### src/rtl/bitrev_reorder_buffer.sv
// Frame reorder buffer: a natural-order frame is stored at bit-reversed addresses and then read out in natural order.
// Define BITREV_PINGPONG_EN to get two banks (fill one while draining the other); the default is one bank.
module bitrev_reorder_buffer #(
  parameter int DATA_W = 16,
  parameter int LOG2N  = 6
) (
  input  logic              clk,
  input  logic              rst,
  input  logic [DATA_W-1:0] in_data,
  input  logic              in_valid,
  output logic              in_ready,
  output logic [DATA_W-1:0] out_data,
  output logic [LOG2N-1:0]  out_index,
  output logic              out_valid,
  output logic              out_last,
  input  logic              out_ready,
  output logic              frame_done
);

  localparam int N = 1 << LOG2N;
  localparam logic [LOG2N-1:0] LAST_IDX = {LOG2N{1'b1}};
`ifdef BITREV_PINGPONG_EN
  localparam int NBANK = 2;
  localparam int AW    = LOG2N + 1;
`else
  localparam int NBANK = 1;
  localparam int AW    = LOG2N;
  localparam logic [0:0] ST_LOAD  = 1'b0;
  localparam logic [0:0] ST_DRAIN = 1'b1;
`endif

  logic [DATA_W-1:0] mem_q [NBANK*N];

  logic [LOG2N-1:0]  wr_cnt_q, wr_cnt_d;
  logic [LOG2N-1:0]  rd_cnt_q, rd_cnt_d;
  logic              in_ready_q, in_ready_d;
  logic [DATA_W-1:0] out_data_q, out_data_d;
  logic [LOG2N-1:0]  out_index_q, out_index_d;
  logic              out_valid_q, out_valid_d;
  logic              out_last_q, out_last_d;
  logic              frame_done_q, frame_done_d;

  logic [LOG2N-1:0]  wr_rev_s;
  logic [AW-1:0]     wr_addr_s;
  logic [AW-1:0]     rd_addr_s;
  logic              wr_hs_s;
  logic              wr_wrap_s;
  logic              out_acc_s;
  logic              last_acc_s;
  logic              slot_free_s;
  logic              rd_avail_s;
  logic              rd_load_s;

  // Write address is the arrival count with its bits mirrored (pure wiring).
  for (genvar i = 0; i < LOG2N; i++) begin : g_rev
    assign wr_rev_s[i] = wr_cnt_q[LOG2N-1-i];
  end

  assign wr_hs_s     = in_valid && in_ready_q;
  assign wr_wrap_s   = wr_hs_s && (wr_cnt_q == LAST_IDX);
  assign out_acc_s   = out_valid_q && out_ready;
  assign last_acc_s  = out_acc_s && (out_index_q == LAST_IDX);
  assign slot_free_s = !out_valid_q || out_ready;
  assign rd_load_s   = slot_free_s && rd_avail_s;

`ifdef BITREV_PINGPONG_EN
  logic       wr_bank_q, wr_bank_d;
  logic       rd_bank_q, rd_bank_d;
  logic [1:0] full_q, full_d;

  assign wr_addr_s  = {wr_bank_q, wr_rev_s};
  assign rd_addr_s  = {rd_bank_q, rd_cnt_q};
  // A bank counts as free once its last word has moved into the output register.
  assign rd_avail_s = full_q[rd_bank_q];

  always_comb begin
    full_d    = full_q;
    wr_bank_d = wr_bank_q;
    rd_bank_d = rd_bank_q;
    if (wr_wrap_s) begin
      full_d[wr_bank_q] = 1'b1;
      wr_bank_d         = ~wr_bank_q;
    end else begin
      wr_bank_d = wr_bank_q;
    end
    if (rd_load_s && (rd_cnt_q == LAST_IDX)) begin
      full_d[rd_bank_q] = 1'b0;
      rd_bank_d         = ~rd_bank_q;
    end else begin
      rd_bank_d = rd_bank_q;
    end
    in_ready_d = !(full_d[0] && full_d[1]);
  end

  always_ff @(posedge clk) begin
    if (rst) begin
      full_q    <= 2'b00;
      wr_bank_q <= 1'b0;
      rd_bank_q <= 1'b0;
    end else begin
      full_q    <= full_d;
      wr_bank_q <= wr_bank_d;
      rd_bank_q <= rd_bank_d;
    end
  end
`else
  logic [0:0] state_q, state_d;

  assign wr_addr_s  = wr_rev_s;
  assign rd_addr_s  = rd_cnt_q;
  // Once index N-1 sits in the output register nothing is left to fetch.
  assign rd_avail_s = (state_q == ST_DRAIN) && !(out_valid_q && (out_index_q == LAST_IDX));

  always_comb begin
    state_d    = state_q;
    in_ready_d = 1'b0;
    case (state_q)
      ST_LOAD: begin
        in_ready_d = !wr_wrap_s;
        if (wr_wrap_s) begin
          state_d = ST_DRAIN;
        end else begin
          state_d = ST_LOAD;
        end
      end
      ST_DRAIN: begin
        if (last_acc_s) begin
          state_d = ST_LOAD;
        end else begin
          state_d = ST_DRAIN;
        end
      end
      default: begin
        state_d = ST_LOAD;
      end
    endcase
  end

  always_ff @(posedge clk) begin
    if (rst) begin
      state_q <= ST_LOAD;
    end else begin
      state_q <= state_d;
    end
  end
`endif

  always_comb begin
    wr_cnt_d    = wr_cnt_q;
    rd_cnt_d    = rd_cnt_q;
    out_data_d  = out_data_q;
    out_index_d = out_index_q;
    out_valid_d = out_valid_q;
    if (wr_hs_s) begin
      wr_cnt_d = wr_cnt_q + LOG2N'(1);
    end else begin
      wr_cnt_d = wr_cnt_q;
    end
    if (rd_load_s) begin
      out_data_d  = mem_q[rd_addr_s];
      out_index_d = rd_cnt_q;
      out_valid_d = 1'b1;
      rd_cnt_d    = rd_cnt_q + LOG2N'(1);
    end else if (out_acc_s) begin
      out_valid_d = 1'b0;
    end else begin
      out_valid_d = out_valid_q;
    end
    out_last_d   = out_valid_d && (out_index_d == LAST_IDX);
    frame_done_d = last_acc_s;
  end

  always_ff @(posedge clk) begin
    if (rst) begin
      wr_cnt_q     <= '0;
      rd_cnt_q     <= '0;
      in_ready_q   <= 1'b0;
      out_data_q   <= '0;
      out_index_q  <= '0;
      out_valid_q  <= 1'b0;
      out_last_q   <= 1'b0;
      frame_done_q <= 1'b0;
    end else begin
      wr_cnt_q     <= wr_cnt_d;
      rd_cnt_q     <= rd_cnt_d;
      in_ready_q   <= in_ready_d;
      out_data_q   <= out_data_d;
      out_index_q  <= out_index_d;
      out_valid_q  <= out_valid_d;
      out_last_q   <= out_last_d;
      frame_done_q <= frame_done_d;
    end
  end

  // Sample storage is intentionally not reset.
  always_ff @(posedge clk) begin
    if (wr_hs_s && !rst) begin
      mem_q[wr_addr_s] <= in_data;
    end
  end

  assign in_ready   = in_ready_q;
  assign out_data   = out_data_q;
  assign out_index  = out_index_q;
  assign out_valid  = out_valid_q;
  assign out_last   = out_last_q;
  assign frame_done = frame_done_q;

endmodule

### config.mk
export PLATFORM = ihp-sg13g2
export DESIGN_NAME = bitrev_reorder_buffer
export DESIGN_NICKNAME = d
export VERILOG_FILES = /design/src/rtl/bitrev_reorder_buffer.sv
export SDC_FILE = /design/constraint.sdc
export NUM_CORES = 1
export LEC_CHECK = 0
export ABC_AREA = 1
export BUFFER_PORTS_ARGS = -buffer_cell sg13g2_buf_4
export CAP_MARGIN = 20
export CORE_MARGIN = 25
export CORE_UTILIZATION = 57
export CTS_BUF_LIST = sg13g2_buf_2 sg13g2_buf_4 sg13g2_buf_8
export CTS_CLUSTER_DIAMETER = 120
export DETAILED_ROUTE_END_ITERATION = 8
export PLACE_DENSITY = 0.79
export SLEW_MARGIN = 20
export SYNTH_ARGS = -nofsm -noshare
export SYNTH_HDL_FRONTEND = slang
export SYNTH_SLANG_ARGS = --single-unit
### constraint.sdc
create_clock -name clk -period 1.4 [get_ports clk]
set_clock_uncertainty 0.15 [all_clocks]
set_input_delay 0.07 -clock clk [delete_from_list [all_inputs] [get_ports clk]]
set_output_delay 0.07 -clock clk [all_outputs]
set_load 0.02 [all_outputs]
# Word-level counts from Yosys, hierarchy flattened

Memories as Yosys holds them, arrays and structs flattened. A register that Yosys moved wholly into a read port is not among the register bits.
Index checks and enable logic that the tools add are counted.

Register bits after elaboration: 23
Bits in latches: 0
RAM bits: 1024
Memory bits (read-only): 0
Bits of input ports: 20
Word-level logic and storage cells: 38
Memories: 1

Add/subtract/negate cells: 2
$mul: 0
Div/mod/pow operators: 0
Magnitude comparators: 0
Equality and inequality tests: 3
Shifts and indexed selects: 0
Multiplexer cells: 8
Bitwise logic cells: 1
Reductions and logical operators: 15

Memory list:

| name  | depth | bits a word | rd ports | clocked after memory_dff | write ports | line | text |
|---|---|---|---|---|---|---|---|
| mem_q | 64    | 16          | 1        | 1                        | 1           | 32   | `logic [DATA_W-1:0] mem_q [NBANK*N];` |

Operators with widths:

| kind                | number |
|---|---|
| $eq 6x6->1 const B  | 3 |
| $add 6x1->6 const B | 2 |
| $logic_and 1x1->1   | 9 |
| $mux 1              | 6 |
| $mux 6              | 1 |
| $logic_not 1->1     | 4 |
| $pmux 1 s2          | 1 |
| $reduce_or 2->1     | 1 |
| $logic_or 1x1->1    | 1 |
| $not 1->1           | 1 |

# Longest topological paths before layout

Gate-level depths: netlist of run 1.

Depth in word-level cells: 8
Gate-level depth with buffers: 15
Mapped depth without buffers: 12

# Worst setup path after synthesis of run 1

Ideal clock, no wire load.

Kind: register to register
Start: register rd_cnt_q[0], in the netlist rd_addr_s[0]
End: register out_data_q[5], in the netlist out_data[5] (read register of mem_q)
Library setup time: 0.119 ns
Data arrival time: 1.092 ns
Data required time: 1.131 ns
Path slack: 0.038 ns
Stages on the path, launching flop included: 13
Buffers on the path: 5
Clock period less this slack: 1.362 ns
Cells stage by stage: dfrbpq_1 -> buf_16 -> nor2_2 -> buf_8 -> buf_16 -> buf_16 -> buf_16 -> a22oi_1 -> nand3_1 -> nand3_1 -> a21oi_2 -> o21ai_1 -> nor2b_2

RTL lines:

| item                   | line | text |
|---|---|---|
| start, declared        | 35   | `logic [LOG2N-1:0] rd_cnt_q, rd_cnt_d;` |
| start signal, assigned | 185  | `rd_cnt_q <= rd_cnt_d;` |
| end, declared          | 37   | `logic [DATA_W-1:0] out_data_q, out_data_d;` |

==> summary.txt, run 1 <==
Pwr
  • PwrDens: 502 nW/um^2
  • Maximum vdd ir drop: 18.0 mV
  • Pleak: 4010 nW
  • Total chip power: 61.7 mW

Placed design
  • Placed cell areas: 110000 um^2
  • Final HPWL DP: 173000 um
  • Placed instance count: 7536
  • Post-place setup slack: -694 ps
  • Global placement routability congestion: 0.556
  • Buffers added on ports: 45

Yosys
  • Synthesized instance count: 5863
  • Share of the synthesized area in the top cell type: 53.2%
  • Compound-gate portion of the synthesized area: 13.2%
  • Top cells by count, synth: 1439 x nand2_1, 1077 x o21ai_1, 1063 x dfrbpq_1
  • Synthesized area: 97800 um^2
  • Post-synth top area cell: dfrbpq_1
  • Synth Flop Type: dfrbpq_1
  • Synth unique cells: 32
  • Post-Syn Area per Cell: 16.7 um^2
  • Main area contributors after synthesis: dfrbpq_1 53%, nand2_1 11%, o21ai_1 10%
  • Seq/Total Area, Yosys: 53.2%
  • Yosys warns: 1
  • Largest family of logic cells by synthesized area: simple AND/OR/NAND/NOR gates
  • Xor/xnor share of the synthesized area: 0%
  • Simple-Gate Fraction of Synth Area: 22.1%
  • Count leader, synth: nand2_1
  • #FFs+latches synth: 1063
  • Mux contribution to synthesized area: 0%

Floorplanning
  • Die H: 464 um
  • Cell row count: 109
  • Num ports: 46
  • Tap cell count: 0
  • Die Footprint: 216000 um^2
  • Core ar.: 170000 um^2
  • Die W: 464 um
  • Starting Density: 57.4%

Detailed routing
  • Vias per cell: 6.25
  • Metal4 wire len: 25300 um
  • DR WL Metal3: 100000 um
  • Vias: 49.0k
  • Metal2 wire length: 120000 um
  • DRC viols: 0
  • Final ANT Viol Nets: 0
  • Routed WL per cell: 31.3 um
  • Drt first-iter violations: 4525
  • Drt first pass iters: 5
  • Total wire length: 245000 um

Clock tree
  • Max clock buf depth: 4
  • Clk root buf: buf_8
  • Clock sinks: 1063
  • Clock Latency Late Sink: 470 ps
  • H-Tree Level Count: 5
  • CTS tree: done
  • Clock Pin Slew Worst Setup and Hold Paths: 30 ps
  • CTS Buf Count: 182

Final layout
  • Multi-input gate area: 35300 um^2
  • Non-Filler Instances: 7848
  • # fillers: 6982
  • Fraction of layout cells with a size suffix above 1: 17.8%
  • Area growth syn-to-layout: 25.7%
  • Post-route cell area: 123000 um^2
  • Seq. cell area: 52100 um^2
  • # diodes: 0
  • Final nets: 7864

STA
  • Min cycle time layout: 1900 ps
  • Slew @ Worst Pin: 460 ps
  • Setup repair after global routing missed its margin: yes
  • Max Transition Viols Final: 0
  • # setup viols final: 353
  • Endpoints failing hold: 0
  • Final setup margin: -499 ps
  • Peak Freq: 526 MHz
  • Max-fanout violation count: 1
  • Worst slew margin: 81.7%
  • TNS Setup: -15100 ps
  • Period utilization: 136%

Global route
  • First-pass GRT wire length: 348000 um
  • Initial antenna violation count: 0
  • Pin count of the biggest net entering global routing: 17
  • Tot GR Track Use: 13.7%
  • Gr ovfl total: 0
  • Vias in the first global route: 46.0k

Worst setup path
  • Startpoint types: register
  • R2R Setup Slk: -500 ps
  • Critical path type: reg -> reg
  • CP Max Fanout: 8
  • R2R depth: 12
  • CP Data Arrival Time: 2080 ps
  • CP Capture Point: out_data[2]$_SDFFE_PP0P_
  • Crit. Startpoint: rd_addr_s[0]$_SDFFE_PP0P_
  • Worst setup EP type: register
  • Critical R2R Capture: out_data[2]$_SDFFE_PP0P_
  • WP data required: 1580 ps
  • RR Startpoint: rd_addr_s[0]$_SDFFE_PP0P_

Min path
  • Worst min path class: in -> reg

Run status
  • Failing checks: fanout limit, setup timing
  • Outcome: finished, violations left

Run
  • Max-Cap Viols: 0
[registers in the layout, indices dropped and copies added, names as in the netlist]
name	count
frame_done	1
in_ready	1
mem_q	1024
out_data	16
out_index	6
out_last	1
out_valid	1
rd_addr_s	6
state_q	1
wr_cnt_q	6
[cell usage in the layout (no fill, tap or decap), drive strengths merged]
cell type	n
a21oi	277
a221oi	1
a22oi	43
and2	8
and3	1
buf	1508
dfrbpq	1063
dlygate4sd2	1
dlygate4sd3	20
inv	133
nand2	1460
nand2b	381
nand3	609
nand3b	8
nand4	1
nor2	94
nor2b	65
nor3	32
nor4	2
o21ai	1077
or2	1
tiehi	1063
[through the flow]
step	utilization, %	hold WS [ps]
after floorplan	-	20.2
after global placement	64.7	124
after detailed placement	64.7	127
after CTS	70.4	20.3
after global routing	72.1	-3.13
final	72.1	74.9
[worst min-delay path by stage]
| stage | from | endpoint | cells after the start |
|---|---|---|---|
| global placement | mem_q[4][4]$_DFFE_PP_ | mem_q[4][4]$_DFFE_PP_ | 2 |
| global route | in_data[14] | mem_q[7][14]$_DFFE_PP_ | 4 |
| CTS | in_data[14] | mem_q[35][14]$_DFFE_PP_ | 4 |
| finish | in_data[14] | mem_q[45][14]$_DFFE_PP_ | 4 |
| detailed placement | mem_q[49][15]$_DFFE_PP_ | mem_q[49][15]$_DFFE_PP_ | 2 |
| floorplan | out_ready | frame_done$_SDFF_PP0_ | 2 |
[power by group]
part / internal, mW / total [mW] / switching [mW]
Combinational: 0.746 / 2.28 / 1.53
Sequential: 41.4 / 41.5 / 0.102
Clock: 9.86 / 17.8 / 7.99
Total: 52.0 / 61.7 / 9.62
[per-layer routing]
metal,vias up,part of all wire [%],GRT usage [%]
Metal3,2861,41,20.8
Metal4,61,10,1.91
Metal2,22900,49,33.7
Metal1,23200,-,-
Metal5,-,0.16,0
[worst max-delay path, cell delays in order, from the launching register on]
cell	delay (ps)
dfrbpq_2	210
buf_1	80
nor2_2	100
buf_8	120
buf_8	100
buf_2	130
buf_8	110
a21oi_2	50
nand3_1	60
nand3_1	200
nand3_1	160
nand3_1	190
a21oi_1	100
[cells by family after synthesis]
logic type | count (synthesis)
simple gates | 2662
compound gates | 1398
flops | 1063
buf+inv | 739
other cells | 1
[area by class of cell]
cell class              count  share of cell area, %
flip-flops and latches   1063                   42.4
multi-input cells        4060                   28.7
repair buffers           1342                   18.4
tie cells                1063                   6.28
clock buffers             187                   3.59
inverters                 132                  0.647
clock inverters             1                0.00443
[timing repair]
item / 4_1_cts / 5_1_grt
pin swaps: 129 / 133
setup buffers: 73 / 60
setup endpoints to repair: 632 / 970
hold buffers: 21 / 0
gates resized for setup: 498 / 315
endpoints found under the hold margin: 302 / 0
Note: power is estimated with default switching activity, not from simulation.
==> run 2, diff against run 1 <==
--- a/config.mk
+++ b/config.mk
@@ -9,11 +9,11 @@
 export BUFFER_PORTS_ARGS = -buffer_cell sg13g2_buf_4
 export CAP_MARGIN = 20
 export CORE_MARGIN = 25
-export CORE_UTILIZATION = 57
+export CORE_UTILIZATION = 63
 export CTS_BUF_LIST = sg13g2_buf_2 sg13g2_buf_4 sg13g2_buf_8
 export CTS_CLUSTER_DIAMETER = 120
 export DETAILED_ROUTE_END_ITERATION = 8
-export PLACE_DENSITY = 0.79
+export PLACE_DENSITY = 0.83
 export SLEW_MARGIN = 20
 export SYNTH_ARGS = -nofsm -noshare
 export SYNTH_HDL_FRONTEND = slang
==> constraint.sdc (replaced) <==
create_clock -name clk -period 2.17 [get_ports clk]
set_clock_uncertainty 0.15 [all_clocks]
set_input_delay 0.1085 -clock clk [delete_from_list [all_inputs] [get_ports clk]]
set_output_delay 0.1085 -clock clk [all_outputs]
set_load 0.02 [all_outputs]
==> run 2 against run 1 <==
  * The run ends with fanout limit unresolved
  * Clock power shrank 35%
  * Die area shrank 8.5%
  * Sequential share of layout area grew 5.9 points
  * Cell count shrank 4.8%
  * Sequential power shrank 35%
  * Sequential cell count is the same
  * Setup slack gained 570 ps
==> summary.txt, run 2 (synthesized netlist as in run 1, its figures left out) <==
Run status
  • Outcome: finished, violations left
  • Failing checks: fanout limit

Global route
  • Tot GR Track Use: 13.7%
  • Pin count of the biggest net entering global routing: 17
  • Gr ovfl total: 0
  • Initial antenna violation count: 0
  • Vias in the first global route: 43.8k
  • First-pass GRT wire length: 320000 um

Floorplanning
  • Cell row count: 103
  • Die Footprint: 197000 um^2
  • Tap cell count: 0
  • Core ar.: 153000 um^2
  • Die H: 444 um
  • Die W: 444 um
  • Num ports: 46
  • Starting Density: 63.9%

Final layout
  • Seq. cell area: 52100 um^2
  • Final nets: 7484
  • Top reg by flops: mem_q
  • Most common cell after layout, fill and taps aside: nand2_1
  • Fraction of layout cells with a size suffix above 1: 6.83%
  • Non-Filler Instances: 7470
  • Max reg flops: 1024
  • Area growth syn-to-layout: 10.3%
  • # diodes: 0
  • Most frequent cells in the layout: 1439 x nand2_1, 1077 x o21ai_1, 1063 x tiehi
  • # fillers: 7049
  • Multi-input gate area: 34500 um^2

STA
  • Max Transition Viols Final: 0
  • Min cycle time layout: 2100 ps
  • Period utilization: 96.8%
  • Worst slew margin: 75.9%
  • Peak Freq: 476 MHz
  • # setup viols final: 0
  • Endpoints failing hold: 0
  • Setup repair after global routing missed its margin: yes
  • Slew @ Worst Pin: 604 ps
  • Max-fanout violation count: 1

Worst setup path
  • CP Data Arrival Time: 2270 ps
  • Startpoint types: register
  • CP Max Fanout: 8
  • Critical path type: reg -> reg
  • WP data required: 2340 ps
  • Worst setup EP type: register

Detailed routing
  • Drt first-iter violations: 3561
  • Total wire length: 214000 um
  • Vias: 45.6k
  • Routed WL per cell: 28.6 um
  • DRC viols: 0
  • Drt first pass iters: 5
  • Final ANT Viol Nets: 0
  • Vias per cell: 6.11

Clock tree
  • Clock Latency Late Sink: 450 ps
  • H-Tree Level Count: 5
  • CTS Buf Count: 183
  • Max clock buf depth: 4
  • Clock sinks: 1063
  • Clock Pin Slew Worst Setup and Hold Paths: 30 ps
  • Clk root buf: buf_8
  • CTS tree: done

Pwr
  • Total chip power: 39.5 mW
  • PwrDens: 366 nW/um^2
  • Maximum vdd ir drop: 10.2 mV
  • Pleak: 3400 nW

Placed design
  • Final HPWL DP: 161000 um
  • Buffers added on ports: 45
  • Global placement routability congestion: 0.502
  • Placed instance count: 7261

Min path
  • Worst min path class: in -> reg

Run
  • Max-Cap Viols: 0
-- run 2: changes by cell type in the layout (fill, tap and decap cells not counted), moves of 8 or more --
| cell | change |
|---|---|
| a21oi_1 | +25 |
| a21oi_2 | -25 |
| and2_1 | +8 |
| and2_2 | -8 |
| buf_1 | +309 |
| buf_16 | -134 |
| buf_2 | -88 |
| buf_4 | -148 |
| buf_8 | -313 |
| nand2_1 | +147 |
| nand2_2 | -147 |
| nor2_1 | +14 |
| nor2_2 | -14 |
-- run 2: final cells by class --
| class | instances | share of cell area [%] |
|---|---|---|
| Sequential cell | 1063 | 48.3 |
| Multi-Input combinational cell | 4060 | 32.0 |
| Clock inverter | 1 | 0.0168 |
| Inverter | 132 | 0.726 |
| Clock buffer | 190 | 4.15 |
| Timing Repair Buffer | 961 | 7.69 |
| Tie cell | 1063 | 7.15 |
-- run 2: power breakdown --
group | total (mW) | internal, mW | switching [mW]
combinational | 1.15 | 0.316 | 0.831
clock | 11.6 | 6.47 | 5.09
sequential | 26.8 | 26.7 | 0.0641
-- run 2: worst paths after layout --
check / cells after the start / from / slack (ps) / end
worst max-delay path: 13 / rd_addr_s[1]$_SDFFE_PP0P_ / 70 / out_data[2]$_SDFFE_PP0P_
worst min-delay path: 3 / in_data[3] / 100 / mem_q[35][3]$_DFFE_PP_
worst max register to register: 13 / rd_addr_s[1]$_SDFFE_PP0P_ / 70 / out_data[2]$_SDFFE_PP0P_
worst min register to register: 2 / mem_q[60][2]$_DFFE_PP_ / 140 / mem_q[60][2]$_DFFE_PP_
-- run 2: metal layers --
layer   routed length, um  share of wire (%)  vias to the layer above  track usage (%)
Metal1                  -                  -                    22400                -
Metal2             104000                 49                    21100             33.4
Metal3              91900                 43                     2121             21.4
Metal4              17100                8.0                       58             1.24
Metal5                458               0.21                        -           0.0172
-- run 2: worst max-delay path, stage by stage, from the launching register on --
cell and delay (ps):
dfrbpq_1 240, buf_8 120, nand2_2 210, buf_1 280, buf_1 160, nor2b_2 50, nor2_1 40, nand2_1 60
nand3_1 120, nand3_1 80, nand2_1 90, nand2_1 110, nand2_1 170, a21oi_1 90
-- run 2: stage by stage --
stage	hold WS (ps)	TNS [ps]	setup WS, ps	util, %	instance area, um^2
after floorplan	58.7	0	808	-	106000
after global placement	124	-247	-168	67.3	103000
after detailed placement	128	-302	-172	67.3	103000
after CTS	8.76	0	0.470	70.4	108000
after global routing	41.5	-48.8	-19.2	70.5	108000
final	98.9	0	68.8	70.5	108000
-- run 2: repair_timing --
action,CTS,global route
pin swaps,0,4
resized for setup,3,16
hold buffers,16,1
hold endpoints to repair,77,2
setup buffers,0,1
setup endpoints to repair,5,10
==> run 3, diff against run 2 <==
--- a/config.mk
+++ b/config.mk
@@ -9,11 +9,10 @@
 export BUFFER_PORTS_ARGS = -buffer_cell sg13g2_buf_4
 export CAP_MARGIN = 20
 export CORE_MARGIN = 25
-export CORE_UTILIZATION = 63
-export CTS_BUF_LIST = sg13g2_buf_2 sg13g2_buf_4 sg13g2_buf_8
+export CORE_UTILIZATION = 62
 export CTS_CLUSTER_DIAMETER = 120
 export DETAILED_ROUTE_END_ITERATION = 8
-export PLACE_DENSITY = 0.83
+export PLACE_DENSITY = 0.82
 export SLEW_MARGIN = 20
 export SYNTH_ARGS = -nofsm -noshare
 export SYNTH_HDL_FRONTEND = slang
==> run 3 against run 2 <==
  * The flow still finishes with violations (fanout limit)
  * Clock power up 61%
  * Via count up 1.1%
  * Fmax up 1.3%
  * Power rose by 18%
  * Die area increased by 1.4%
  * Sequential power hardly changed
  * Non-clock buffer count up 8
  * Cell area up 3.8%
  * Critical endpoint is now out_data[6]$_SDFFE_PP0P_
  * Sequential share of layout area down 1.8 points
==> summary.txt, run 3 (synthesized netlist as in run 1, its figures left out) <==
Run status
  • Outcome: finished, violations left
  • Failing checks: fanout limit

STA
  • Endpoints failing hold: 0
  • Period utilization: 95.6%
  • Peak Freq: 482 MHz
  • Max-fanout violation count: 1
  • # setup viols final: 0
  • Min cycle time layout: 2070 ps
  • Max Transition Viols Final: 0
  • Worst slew margin: 78.9%
  • Slew @ Worst Pin: 528 ps

Placed design
  • Global placement routability congestion: 0.492
  • Placed instance count: 7270
  • Buffers added on ports: 45
  • Placed cell areas: 103000 um^2
  • Final HPWL DP: 163000 um

Detailed routing
  • Vias per cell: 6.17
  • Top sig layer: Metal5
  • Drt first-iter violations: 4046
  • DR WL Metal3: 93700 um
  • Total wire length: 218000 um
  • Vias: 46.1k
  • Final ANT Viol Nets: 0
  • Drt first pass iters: 7
  • Routed WL per cell: 29.2 um
  • Metal2 wire length: 106000 um
  • Metal4 wire len: 17600 um
  • DRC viols: 0

Floorplanning
  • Die W: 447 um
  • Die Footprint: 200000 um^2
  • Starting Density: 62.7%
  • Die H: 447 um
  • Core ar.: 156000 um^2
  • Cell row count: 104
  • Tap cell count: 0
  • Num ports: 46

Global route
  • First-pass GRT wire length: 324000 um
  • Gr ovfl total: 0
  • Initial antenna violation count: 0
  • Vias in the first global route: 43.8k
  • Pin count of the biggest net entering global routing: 17
  • Tot GR Track Use: 13.6%

Worst setup path
  • CP Data Arrival Time: 2210 ps
  • Critical path type: reg -> reg
  • RR Startpoint: rd_addr_s[1]$_SDFFE_PP0P_
  • R2R Setup Slk: 100 ps
  • Critical R2R Capture: out_data[6]$_SDFFE_PP0P_
  • CP Max Fanout: 7
  • Crit. Startpoint: rd_addr_s[1]$_SDFFE_PP0P_
  • CP Capture Point: out_data[6]$_SDFFE_PP0P_
  • R2R depth: 12
  • WP data required: 2300 ps
  • Startpoint types: register
  • Worst setup EP type: register

Clock tree
  • Clock sinks: 1063
  • H-Tree Level Count: 5
  • CTS tree: done
  • CTS Buf Count: 182
  • Max clock buf depth: 4
  • Clock Latency Late Sink: 410 ps
  • Clock Pin Slew Worst Setup and Hold Paths: 20 ps
  • Clk root buf: buf_16

Final layout
  • Most common cell after layout, fill and taps aside: nand2_1
  • # diodes: 0
  • Post-route cell area: 112000 um^2
  • # fillers: 6718
  • Final nets: 7491
  • Fraction of layout cells with a size suffix above 1: 6.96%
  • Non-Filler Instances: 7475
  • Max reg flops: 1024
  • Top reg by flops: mem_q
  • Area growth syn-to-layout: 14.5%
  • Most frequent cells in the layout: 1438 x nand2_1, 1077 x o21ai_1, 1063 x tiehi

Pwr
  • Maximum vdd ir drop: 18.3 mV
  • Pleak: 3490 nW
  • PwrDens: 417 nW/um^2
  • Total chip power: 46.7 mW

Run
  • Max-Cap Viols: 0

Min path
  • Worst min path class: in -> reg
==> run 3: timing repair <==
item	in CTS	in global routing
hold endpoints to repair	59	0
setup endpoints to repair	0	14
hold buffers	14	0
setup buffers	0	3
gates resized for setup	0	6
==> run 3: layout make-up <==
class | instances | area [um^2] | area share [%]
multi-input combinational | 4060 | 34500 | 30.8
sequential | 1063 | 52100 | 46.5
tie | 1063 | 7710 | 6.89
clock inverter | 1 | 5.44 | 0.00486
inverter | 132 | 771 | 0.688
timing repair buffer | 969 | 8420 | 7.52
clock buffer | 187 | 8480 | 7.57
==> run 3: metal layers <==
metal   track usage (%)  up-vias
Metal2             33.4    21400
Metal1                -    22400
Metal3             21.3     2285
Metal4             1.02       49
Metal5                0        -
==> run 3: report_power, final <==
group	total, mW	internal, mW	switching, mW
combinational	1.19	0.325	0.865
clock	18.7	12.5	6.16
sequential	26.9	26.8	0.0657
==> run 3: worst min-delay path by stage <==
stage / endpoint / cells past startpoint / slack [ps] / startpoint
floorplan: frame_done$_SDFF_PP0_ / 2 / 60 / out_ready
global placement: mem_q[56][8]$_DFFE_PP_ / 2 / 120 / mem_q[56][8]$_DFFE_PP_
detailed placement: mem_q[17][9]$_DFFE_PP_ / 2 / 130 / mem_q[17][9]$_DFFE_PP_
CTS: mem_q[33][11]$_DFFE_PP_ / 3 / 20 / in_data[11]
global route: mem_q[33][11]$_DFFE_PP_ / 3 / 40 / in_data[11]
finish: mem_q[32][14]$_DFFE_PP_ / 3 / 70 / in_data[14]
==> run 3: metrics by stage <==
| step | TNS, ps | setup slack (ps) | hold slack [ps] | utilization [%] |
|---|---|---|---|---|
| floorplan | 0 | 808 | 58.7 | - |
| global placement | 0 | 112 | 124 | 66.2 |
| detailed placement | 0 | 73.9 | 128 | 66.2 |
| global route | -1.37 | -1.37 | 36.1 | 71.9 |
| finish | 0 | 96.3 | 73.9 | 71.9 |
| CTS | 0 | 51.6 | 18.2 | 71.8 |
==> run 3: critical path, stage by stage (launching register included) <==
cell      delay, ps
dfrbpq_1        240
buf_2           160
buf_1           230
buf_1           210
a21oi_1          80
nand2_1          70
nand3_1          90
nand3_1         140
nand3_1         210
nand3_1         110
nand2_1         140
nor2b_2          80
nor2b_2          40
